`config.mk`:
```
export PLATFORM = asap7
export DESIGN_NAME = dmem_arbiter
export DESIGN_NICKNAME = d
export VERILOG_FILES = /design/src/rtl/dmem_arbiter.sv
export SDC_FILE = /design/constraint.sdc
export NUM_CORES = 1
export LEC_CHECK = 0
export BUFFER_PORTS_ARGS = -buffer_cell BUFx2_ASAP7_75t_R
export CORE_MARGIN = 1
export CORE_UTILIZATION = 32
export CORNER = BC
export CTS_CLUSTER_DIAMETER = 20
export DETAILED_ROUTE_END_ITERATION = 10
export GPL_TIMING_DRIVEN = 0
export PLACE_DENSITY = 0.58
export RECOVER_POWER = 100
export REMOVE_ABC_BUFFERS = 1
export SLEW_MARGIN = 20
export SYNTH_ARGS = -nofsm -noshare
export SYNTH_HDL_FRONTEND = slang
export SYNTH_SLANG_ARGS = --single-unit
```
`constraint.sdc`:
```
# times in ps, capacitances in fF
create_clock -name i_clk -period 350 [get_ports i_clk]
set_input_delay 52.5 -clock i_clk [delete_from_list [all_inputs] [get_ports i_clk]]
set_output_delay 52.5 -clock i_clk [all_outputs]
set_load 0.5 [all_outputs]
```
`src/rtl/dmem_arbiter.sv`:
```
// Two-requester arbiter for the dmem port. It keeps one transaction outstanding and drives dmem requests from registers.
// Latency: grant is combinational in IDLE, the request leaves one cycle later, and rvalid passes through in the cycle it arrives.
// Backpressure: REQ holds until data_gnt_i, no grant is given while busy; optional rvalid timeout under DMEM_ARB_TIMEOUT_EN.
module dmem_arbiter #(
  parameter int TIMEOUT_CYCLES = 255
) (
  input  logic        i_clk,
  input  logic        i_rst,
  input  logic        i_m0_req,
  input  logic        i_m0_we,
  input  logic [3:0]  i_m0_be,
  input  logic [31:0] i_m0_addr,
  input  logic [31:0] i_m0_wdata,
  input  logic        i_m1_req,
  input  logic        i_m1_we,
  input  logic [3:0]  i_m1_be,
  input  logic [31:0] i_m1_addr,
  input  logic [31:0] i_m1_wdata,
  output logic        o_m0_gnt,
  output logic        o_m0_rvalid,
  output logic [31:0] o_m0_rdata,
  output logic        o_m0_err,
  output logic        o_m1_gnt,
  output logic        o_m1_rvalid,
  output logic [31:0] o_m1_rdata,
  output logic        o_m1_err,
  output logic        data_req_o,
  output logic        data_we_o,
  output logic [3:0]  data_be_o,
  output logic [31:0] data_addr_o,
  output logic [31:0] data_wdata_o,
  input  logic        data_gnt_i,
  input  logic        data_rvalid_i,
  input  logic [31:0] data_rdata_i,
  input  logic        data_err_i
);

  if (TIMEOUT_CYCLES < 1 || TIMEOUT_CYCLES > 65535) begin : g_bad_timeout
    $error("dmem_arbiter: TIMEOUT_CYCLES out of range 1..65535");
  end

  typedef enum logic [1:0] {IDLE, REQ, WAIT} state_t;

  state_t      state_q, state_d;
  logic        ptr_q, ptr_d;
  logic        owner_q;
  logic        grant_vld;
  logic        grant_id;
  logic        resp_vld;
  logic        resp_err;
  logic [31:0] resp_dat;
  logic        timeout;

`ifdef DMEM_ARB_TIMEOUT_EN
  localparam int CNT_W = $clog2(TIMEOUT_CYCLES + 1);
  logic [CNT_W-1:0] wait_cnt_q;

  // The compare is against TIMEOUT_CYCLES-1 because the count excludes the current WAIT cycle.
  assign timeout = (state_q == WAIT) && (wait_cnt_q == CNT_W'(TIMEOUT_CYCLES - 1));

  always_ff @(posedge i_clk) begin
    if (i_rst || state_q != WAIT) begin
      wait_cnt_q <= '0;
    end else if (!data_rvalid_i) begin
      wait_cnt_q <= wait_cnt_q + 1'b1;
    end
  end
`else
  assign timeout = 1'b0;
`endif

  always_ff @(posedge i_clk) begin
    if (i_rst) begin
      state_q <= IDLE;
      ptr_q   <= 1'b0;
    end else begin
      state_q <= state_d;
      ptr_q   <= ptr_d;
    end
  end

  always_comb begin
    state_d   = state_q;
    ptr_d     = ptr_q;
    grant_vld = 1'b0;
    grant_id  = 1'b0;
    resp_vld  = 1'b0;
    resp_err  = 1'b0;
    resp_dat  = 32'h0;
    case (state_q)
      IDLE: begin
        if (i_m0_req || i_m1_req) begin
          grant_vld = 1'b1;
          grant_id  = (i_m0_req && i_m1_req) ? ptr_q : i_m1_req;
          state_d   = REQ;
        end
      end
      REQ: begin
        if (data_gnt_i) state_d = WAIT;
      end
      WAIT: begin
        // A real response wins over a timeout that fires in the same cycle.
        if (data_rvalid_i) begin
          resp_vld = 1'b1;
          resp_err = data_err_i;
          resp_dat = data_rdata_i;
        end else if (timeout) begin
          resp_vld = 1'b1;
          resp_err = 1'b1;
        end
        if (resp_vld) begin
          ptr_d   = ~owner_q;
          state_d = IDLE;
        end
      end
      default: state_d = IDLE;
    endcase
  end

  always_ff @(posedge i_clk) begin
    if (i_rst) begin
      data_req_o   <= 1'b0;
      data_we_o    <= 1'b0;
      data_be_o    <= 4'h0;
      data_addr_o  <= 32'h0;
      data_wdata_o <= 32'h0;
      owner_q      <= 1'b0;
    end else if (grant_vld) begin
      data_req_o   <= 1'b1;
      owner_q      <= grant_id;
      data_we_o    <= grant_id ? i_m1_we    : i_m0_we;
      data_be_o    <= grant_id ? i_m1_be    : i_m0_be;
      data_addr_o  <= grant_id ? i_m1_addr  : i_m0_addr;
      data_wdata_o <= grant_id ? i_m1_wdata : i_m0_wdata;
    end else if (state_q == REQ && data_gnt_i) begin
      data_req_o <= 1'b0;
    end
  end

  // Outputs are forced low while reset is held so nothing leaks from a stale state.
  assign o_m0_gnt    = !i_rst && grant_vld && !grant_id;
  assign o_m1_gnt    = !i_rst && grant_vld &&  grant_id;
  assign o_m0_rvalid = !i_rst && resp_vld  && !owner_q;
  assign o_m1_rvalid = !i_rst && resp_vld  &&  owner_q;
  assign o_m0_err    = o_m0_rvalid && resp_err;
  assign o_m1_err    = o_m1_rvalid && resp_err;
  assign o_m0_rdata  = o_m0_rvalid ? resp_dat : 32'h0;
  assign o_m1_rdata  = o_m1_rvalid ? resp_dat : 32'h0;

endmodule
```
==> results of run 1 <==
layer usage:
layer / global-route usage (%) / vias to the layer above / share of wire, %
M1: - / 2515 / -
M2: 15.3 / 3042 / 35
M3: 13.7 / 423 / 41
M4: 5.31 / 151 / 16
M5: 3.56 / 0 / 7.1
M6: 0 / 0 / 0
M7: 0 / - / 0
power by group through the flow:
stage	clock [mW]	combinational (mW)	sequential, mW
after detailed placement	0	0.305	0.389
after global placement	0	0.304	0.389
after CTS	0.270	0.306	0.378
after floorplan	0	0.168	0.388
after global routing	0.278	0.319	0.379
final	0.263	0.303	0.378
layout make-up:
| type | instances | share of cell area (%) |
|---|---|---|
| clock buffer | 15 | 1.97 |
| sequential | 74 | 20.8 |
| tap | 114 | 3.21 |
| multi-input combinational | 297 | 42.2 |
| timing repair buffer | 328 | 25.7 |
| inverter | 144 | 6.08 |
flip-flops by register name, indices dropped and copies added, names as in the netlist:
register / count
data_be_o: 4
state_q: 2
owner_q: 1
data_addr_o: 32
data_we_o: 1
data_wdata_o: 32
data_req_o: 1
ptr_q: 1
kinds of logic after synthesis:
family          share of synthesized area, %
buf+inv                                 16.1
simple gates                            23.7
compound gates                          32.4
flops                                   27.9
worst max path at each step:
stage | startpoint | depth (start not counted) | endpoint
finish | i_m1_req | 6 | data_wdata_o[22]
global route | i_m1_req | 7 | o_m1_gnt
CTS | i_m1_req | 7 | o_m1_gnt
detailed placement | i_m1_req | 7 | o_m1_gnt
global placement | i_m1_req | 5 | o_m1_gnt
floorplan | i_m0_req | 3 | o_m0_gnt
worst max-delay path: stages:
cell     delay (ps)
BUFx8            35
BUFx16f          31
OA211x2          36
BUFx2            48
NOR2x2           80
AO32x1           50
placed cells by master, fill, tap and decap left out, drive strengths merged:
cell type and n:
AND2 69, AND3 3, AND4 2, AO31 69, AO32 69, AOI21 1, AOI211 1, BUF 343
DFFHQN 74, INV 144, NAND2 3, NAND3 69, NOR2 3, OA21 2, OA211 1, OA31 1
OAI21 1, OR3 3
timing repair:
action	in CTS	in global routing
gates resized for setup	2	1
pin swaps	1	0
setup buffers	1	0
endpoints found under the setup margin	2	1
gates cloned	0	1
==> impl_metrics.env, run 1 <==
export IMPL_p_comb_share_pct=32.1
export IMPL_via_per_inst=6.31
export IMPL_peakVddDrop_mv=2.38
export IMPL_drtIter0Drc=132
export IMPL_synth_area_top_cells="DFFHQNx1 28%, AO31x2 21%, NAND3x1 14%"
export IMPL_slew_headroom_pct=43.6
export IMPL_layout_drive_gt1_share_pct=56.8
export IMPL_clkPwrFrac_pct=27.9
export IMPL_ys_top_cells_by_count="144 x INVx1, 74 x DFFHQNx1, 69 x AO31x2, 69 x AO32x1, 69 x NAND3x1"
export IMPL_synth_seq_area_share_pct=27.9
export IMPL_dp_hpwl_um=1500
export IMPL_worstPathRequired_ps=394
export IMPL_synth_top_flop_cell="DFFHQNx1"
export IMPL_cts_sinks=74
export IMPL_utilization_pct=43.4
export IMPL_die_area_um2=308
export IMPL_place_ws_ps=-95.9
export IMPL_power_density_nw_per_um2=9120
export IMPL_drcViolationCount=0
export IMPL_ctsHoldBuffers=0
export IMPL_r2r_cells=4
export IMPL_via_count=6131
export IMPL_clk_pin_slew_worst_paths_ps=16
export IMPL_ys_async_sr_fraction_pct=0
export IMPL_dr_wl_m3_um=826
export IMPL_synth_cells=575
export IMPL_holdWs_ps=18.6
export IMPL_area_growth_pct=33.8
export IMPL_fmax_mhz=2930
export IMPL_wl_m2_um=702
export IMPL_wl_um=2000
export IMPL_fin_nets=1031
export IMPL_maxSlewViolCount=0
export IMPL_reg2reg_setup_slack_ps=55
export IMPL_final_cells=972
export IMPL_outcome="completed"
export IMPL_p_seq_share_pct=40.0
export IMPL_crit_path_max_fanout=69
export IMPL_hp_start="i_rst"
export IMPL_grt_usage_pct=7.62
export IMPL_drt_pass1_iter_count=4
export IMPL_drv_cap=0
export IMPL_place_congestion=0.526
export IMPL_rsz0062_at_grt="no"
export IMPL_grt_max_degree=72
export IMPL_leakage_nw=59.7
export IMPL_io_pin_count=317
export IMPL_overflow=0
export IMPL_clockBufferDepth=2
export IMPL_clk_latency_ps=46
export IMPL_initial_core_util_pct=32.5
export IMPL_setup_viol=0
export IMPL_diodes=0
export IMPL_cts_tree="done"
export IMPL_p_total_mw=0.944
export IMPL_wl_m4_um=330
export IMPL_yosysWarnings=1
export IMPL_numCtsBuffers=9
export IMPL_timing_rr_end="data_wdata_o[22]"
export IMPL_worstHoldEndpoint="state_q[1]"
export IMPL_yosysMostFrequentCell="INVx1"
export IMPL_synth_area_leader_cell="DFFHQNx1"
export IMPL_cp_start_kind="primary input"
export IMPL_ys_ff_latch=74
export IMPL_crit_path_end_kind="register"
export IMPL_place_area_um2=101
export IMPL_die_w_um=17.6
export IMPL_syn_area_um2=77.4
export IMPL_grt_pass1_wl_um=3010
export IMPL_cp_data_arrival_time_ps=385
export IMPL_multiInputGateArea_um2=43.7
export IMPL_grt_pass1_vias=6031
export IMPL_synth_area_per_cell_um2=0.135
export IMPL_timing_rr_start="state_q[0]"
export IMPL_portBuffers=316
export IMPL_setup_ws_ps=9.13
export IMPL_final_area_um2=104
export IMPL_clock_skew_ps=1.85
export IMPL_num_fill_cells=1199
export IMPL_seqCellArea_um2=21.6
export IMPL_worstHoldPathCells=2
export IMPL_final_hold_viol_count=0
export IMPL_num_rows=57
export IMPL_core_area_um2=239
export IMPL_root_buffer="BUFx4"
export IMPL_tightestPinTransition_ps=180
export IMPL_wire_per_inst_um=2.06
export IMPL_synthDistinctLibCells=22
export IMPL_p_sw_mw=0.277
export IMPL_h_tree_depth=3
export IMPL_crit_type="primary input to register"
export IMPL_drtAntennaViolNets=0
export IMPL_hp_class="primary input to register"
export IMPL_period_minus_slack_ps=341
export IMPL_power_switching_share_pct=29.3
export IMPL_dpl_cell_count=955
export IMPL_yosysTopAreaCellShare_pct=27.9
export IMPL_fin_setup_tns_ps=0
export IMPL_post_route_period_util_pct=97.4
export IMPL_internal_power_mw=0.667
export IMPL_die_h_um=17.6
No activity file was read; power rests on OpenSTA's default activity.
==> run 2: changes to the inputs <==
- GPL_TIMING_DRIVEN: 0 -> not set
- RECOVER_POWER: 100 -> 50
==> impl_metrics.env, run 2 (synthesized netlist as in run 1, its figures left out) <==
export IMPL_drt_pass1_iter_count=3
export IMPL_ctsHoldBuffers=0
export IMPL_hp_class="primary input to register"
export IMPL_crit_type="register to register"
export IMPL_holdWs_ps=16.6
export IMPL_mostFrequentLayoutCells="316 x BUFx2, 144 x INVx1, 74 x DFFHQNx1"
export IMPL_clk_latency_ps=47
export IMPL_numCtsBuffers=9
export IMPL_wl_m2_um=698
export IMPL_rsz0062_at_grt="no"
export IMPL_die_h_um=17.6
export IMPL_diodes=0
export IMPL_h_tree_depth=3
export IMPL_power_switching_share_pct=31.7
export IMPL_drtIter0Drc=156
export IMPL_crit_path_top_delay_cell="BUFx2"
export IMPL_die_w_um=17.6
export IMPL_p_comb_share_pct=32.2
export IMPL_place_congestion=0.525
export IMPL_dr_wl_m3_um=859
export IMPL_fin_nets=1032
export IMPL_utilization_pct=42.3
export IMPL_wl_um=2010
export IMPL_clock_skew_ps=2.19
export IMPL_fin_setup_tns_ps=0
export IMPL_wl_m4_um=317
export IMPL_grt_usage_pct=7.63
export IMPL_cts_sinks=74
export IMPL_cts_setup_buffers=0
export IMPL_worstPathRequired_ps=389
export IMPL_io_pin_count=317
export IMPL_setup_ws_ps=41.0
export IMPL_cpLargestDelayFamily="buffers and inverters"
export IMPL_post_route_period_util_pct=88.3
export IMPL_clkPwrFrac_pct=25.0
export IMPL_grt_pass1_vias=6078
export IMPL_drcViolationCount=0
export IMPL_p_total_mw=0.882
export IMPL_outcome="finished, violations left"
export IMPL_overflow=0
export IMPL_root_buffer="BUFx4"
export IMPL_top_regs="data_addr_o: 32 flops, data_wdata_o: 32 flops, data_be_o: 4 flops"
export IMPL_p_sw_mw=0.280
export IMPL_die_area_um2=308
export IMPL_grt_max_degree=74
export IMPL_dp_hpwl_um=1530
export IMPL_topRoutingLayerUsed="M5"
export IMPL_via_per_inst=6.29
export IMPL_crit_path_end_kind="register"
export IMPL_p_seq_share_pct=42.8
export IMPL_cts_tree="done"
export IMPL_power_density_nw_per_um2=8740
export IMPL_internal_power_mw=0.602
export IMPL_maxSlewViolCount=74
export IMPL_violations="capacitance limit, slew limit"
export IMPL_ctsResizeCount=0
export IMPL_fmax_mhz=3240
export IMPL_drtAntennaViolNets=0
export IMPL_cp_cell_sequence="OA211x2, BUFx2, AO31x2, AO32x1"
export IMPL_cp_start_kind="register"
export IMPL_tightestPinTransition_ps=331
export IMPL_wire_per_inst_um=2.06
export IMPL_peakVddDrop_mv=2.35
export IMPL_path_buf_inv=1
export IMPL_grt_pass1_wl_um=2990
export IMPL_slowest_delay_ps=130
export IMPL_crit_path_max_fanout=73
export IMPL_layout_drive_gt1_share_pct=56.8
export IMPL_clk_pin_slew_worst_paths_ps=17
export IMPL_period_minus_slack_ps=309
export IMPL_core_area_um2=239
export IMPL_via_count=6122
export IMPL_drv_cap=1
export IMPL_portBuffers=316
export IMPL_slew_headroom_pct=-3.37
export IMPL_initial_core_util_pct=32.5
export IMPL_leakage_nw=56.6
export IMPL_num_rows=57
export IMPL_place_ws_ps=90.3
export IMPL_setup_viol=0
export IMPL_area_growth_pct=30.3
export IMPL_clockBufferDepth=2
export IMPL_cp_data_arrival_time_ps=348
export IMPL_final_hold_viol_count=0
export IMPL_layout_commonest_cell="BUFx2"
[run 2: changes by cell type in the layout (fill, tap and decap cells not counted)]
cell     delta
AND2x2      +1
BUFx4f      +2
BUFx4       +1
INVx3       +2
BUFx8       -1
BUFx12      -2
BUFx6f      +5
BUFx16f    -10
BUFx3       +8
BUFx2       -3
BUFx24      -1
INVx6       +1
AND2x4      -2
[run 2: power by group through the flow]
| stage | logic [mW] | registers [mW] | clock network (mW) |
|---|---|---|---|
| detailed placement | 0.286 | 0.390 | 0 |
| finish | 0.284 | 0.378 | 0.221 |
| CTS | 0.287 | 0.378 | 0.226 |
| global route | 0.299 | 0.379 | 0.234 |
| floorplan | 0.168 | 0.388 | 0 |
| global placement | 0.286 | 0.389 | 0 |
[run 2: cell type report]
class | count | area [um2]
timing repair buffer | 330 | 24.6
inverter | 144 | 6.30
sequential | 74 | 21.6
multi-input combinational | 296 | 43.5
fill | 1210 | 138
clock buffer | 12 | 1.39
tap | 114 | 3.32
clock inverter | 3 | 0.262
[run 2: final timing paths]
| kind | from | end | slack, ps | depth (start not counted) |
|---|---|---|---|---|
| worst max-delay path | state_q[1] | data_addr_o[8] | 41 | 4 |
| worst max register to register | state_q[1] | data_addr_o[8] | 41 | 4 |
| worst min-delay path | i_rst | state_q[1] | 17 | 2 |
| worst min register to register | data_addr_o[11] | data_addr_o[11] | 43 | 2 |
[run 2: routing by layer]
layer | vias up | global-route usage (%)
M1 | 2516 | -
M2 | 3015 | 15.2
M3 | 437 | 14.2
M4 | 154 | 4.97
M5 | 0 | 3.39
M6 | 0 | 0
M7 | - | 0
[run 2: through the flow]
stage	std cells	area [um2]
detailed placement	958	99.3
global route	973	101
global placement	958	99.3
finish	973	101
floorplan	514	71.3
CTS	973	101
==> run 3: changes to the inputs <==
- CTS_BUF_LIST: not set -> BUFx16f_ASAP7_75t_R
- PLACE_DENSITY: 0.58 -> not set
- PLACE_DENSITY_LB_ADDON: not set -> 0.15
==> impl_metrics.env, run 3 (synthesized netlist as in run 1, its figures left out) <==
export IMPL_num_rows=57
export IMPL_final_hold_viol_count=0
export IMPL_place_congestion=0.536
export IMPL_path_buf_inv=1
export IMPL_peakVddDrop_mv=3.59
export IMPL_cts_tree="done"
export IMPL_hp_class="primary input to register"
export IMPL_die_h_um=17.6
export IMPL_maxSlewViolCount=0
export IMPL_io_pin_count=317
export IMPL_clk_pin_slew_worst_paths_ps=9
export IMPL_layout_commonest_cell="BUFx2"
export IMPL_crit_path_max_fanout=25
export IMPL_drtIter0Drc=120
export IMPL_mostFrequentLayoutCells="317 x BUFx2, 144 x INVx1, 74 x DFFHQNx1"
export IMPL_slowest_delay_ps=52
export IMPL_die_area_um2=308
export IMPL_root_buffer="BUFx16f"
export IMPL_p_comb_share_pct=26.1
export IMPL_clock_skew_ps=1.92
export IMPL_clk_latency_ps=37
export IMPL_numCtsBuffers=9
export IMPL_cts_setup_buffers=0
export IMPL_top_regs="data_addr_o: 32 flops, data_wdata_o: 32 flops, data_be_o: 4 flops"
export IMPL_tightestPinTransition_ps=190
export IMPL_crit_top_cell="AND2x2"
export IMPL_drt_pass1_iter_count=3
export IMPL_post_route_period_util_pct=76.0
export IMPL_layout_drive_gt1_share_pct=57.0
export IMPL_core_area_um2=239
export IMPL_ctsHoldBuffers=0
export IMPL_grt_pass1_wl_um=3120
export IMPL_die_w_um=17.6
export IMPL_dp_hpwl_um=1590
export IMPL_drtAntennaViolNets=0
export IMPL_crit_type="register to output port"
export IMPL_internal_power_mw=0.773
export IMPL_cts_sinks=74
export IMPL_area_growth_pct=33.0
export IMPL_initial_core_util_pct=32.5
export IMPL_setup_viol=0
export IMPL_ctsResizeCount=0
export IMPL_drv_cap=0
export IMPL_worstPathRequired_ps=298
export IMPL_h_tree_depth=3
export IMPL_rsz0062_at_grt="no"
export IMPL_r2r_cells=4
export IMPL_final_area_um2=103
export IMPL_via_count=6151
export IMPL_cp_start_kind="register"
export IMPL_worstHoldPathCells=2
export IMPL_diodes=0
export IMPL_fmax_mhz=3760
export IMPL_place_area_um2=99.4
export IMPL_outcome="completed"
export IMPL_clockBufferDepth=2
export IMPL_portBuffers=316
export IMPL_cp_data_arrival_time_ps=213
export IMPL_grt_usage_pct=7.94
export IMPL_slew_headroom_pct=40.5
export IMPL_final_cells=976
export IMPL_fin_nets=1034
export IMPL_power_switching_share_pct=29.1
export IMPL_power_density_nw_per_um2=10600
export IMPL_grt_pass1_vias=6132
export IMPL_cp_cell_sequence="OA211x2, AND2x2, AND2x2, BUFx2"
export IMPL_leakage_nw=58.9
export IMPL_grt_max_degree=48
export IMPL_via_per_inst=6.30
export IMPL_period_minus_slack_ps=266
export IMPL_cpLargestDelayFamily="simple AND/OR/NAND/NOR gates"
export IMPL_overflow=0
export IMPL_reg2reg_setup_slack_ps=100
export IMPL_p_sw_mw=0.317
export IMPL_drcViolationCount=0
export IMPL_cp_num_cells=4
export IMPL_crit_path_top_delay_cell="DFFHQNx1"
export IMPL_dpl_cell_count=960
export IMPL_wl_um=2080
export IMPL_wire_per_inst_um=2.13
export IMPL_p_total_mw=1.09
export IMPL_p_seq_share_pct=35.0
export IMPL_clkPwrFrac_pct=38.9
export IMPL_crit_path_end_kind="output port"
[run 3: power by group through the flow]
stage	clock (mW)	combinational (mW)	sequential [mW]
floorplan	0	0.168	0.388
global placement	0	0.289	0.389
detailed placement	0	0.288	0.389
CTS	0.430	0.289	0.382
global route	0.439	0.300	0.382
finish	0.424	0.284	0.381
[run 3: metrics by stage]
| step | hold slack, ps | util (%) | setup slack, ps | setup TNS, ps |
|---|---|---|---|---|
| final | 29.9 | 43.2 | 84.1 | 0 |
| after CTS | 28.4 | 43.2 | 78.5 | 0 |
| after global placement | 43.1 | 41.7 | 88.1 | 0 |
| after floorplan | 42.7 | - | -268 | -17125 |
| after detailed placement | 43.3 | 41.7 | 87.9 | 0 |
| after global routing | 28.4 | 43.2 | 75.2 | 0 |
[run 3: worst paths after layout]
kind / startpoint / endpoint
worst max register to register: state_q[1] / data_wdata_o[6]
worst max-delay path: state_q[0] / o_m0_gnt
worst min register to register: data_addr_o[10] / data_addr_o[10]
worst min-delay path: i_rst / state_q[1]
[run 3: layout make-up]
class	instances	area [um2]
Fill cell	1233	135
Multi-Input combinational cell	296	43.5
Timing Repair Buffer	332	24.7
Sequential cell	74	21.6
Inverter	144	6.30
Tap cell	114	3.32
Clock buffer	10	3.21
Clock inverter	6	0.467
[run 3: metal layers]
| metal | global-route usage [%] | up-vias | wire, um |
|---|---|---|---|
| M1 | - | 2521 | - |
| M2 | 17.1 | 3082 | 782 |
| M3 | 13.8 | 415 | 834 |
| M4 | 6.03 | 129 | 352 |
| M5 | 2.51 | 4 | 106 |
| M6 | 0 | 0 | 0 |
| M7 | 0 | - | 0 |
[run 3: worst register-to-register path, stage by stage, from the launching register on]
cell and delay (ps):
DFFHQNx1 54, OA211x2 33, AND2x2 42, BUFx2 71, AO32x1 40
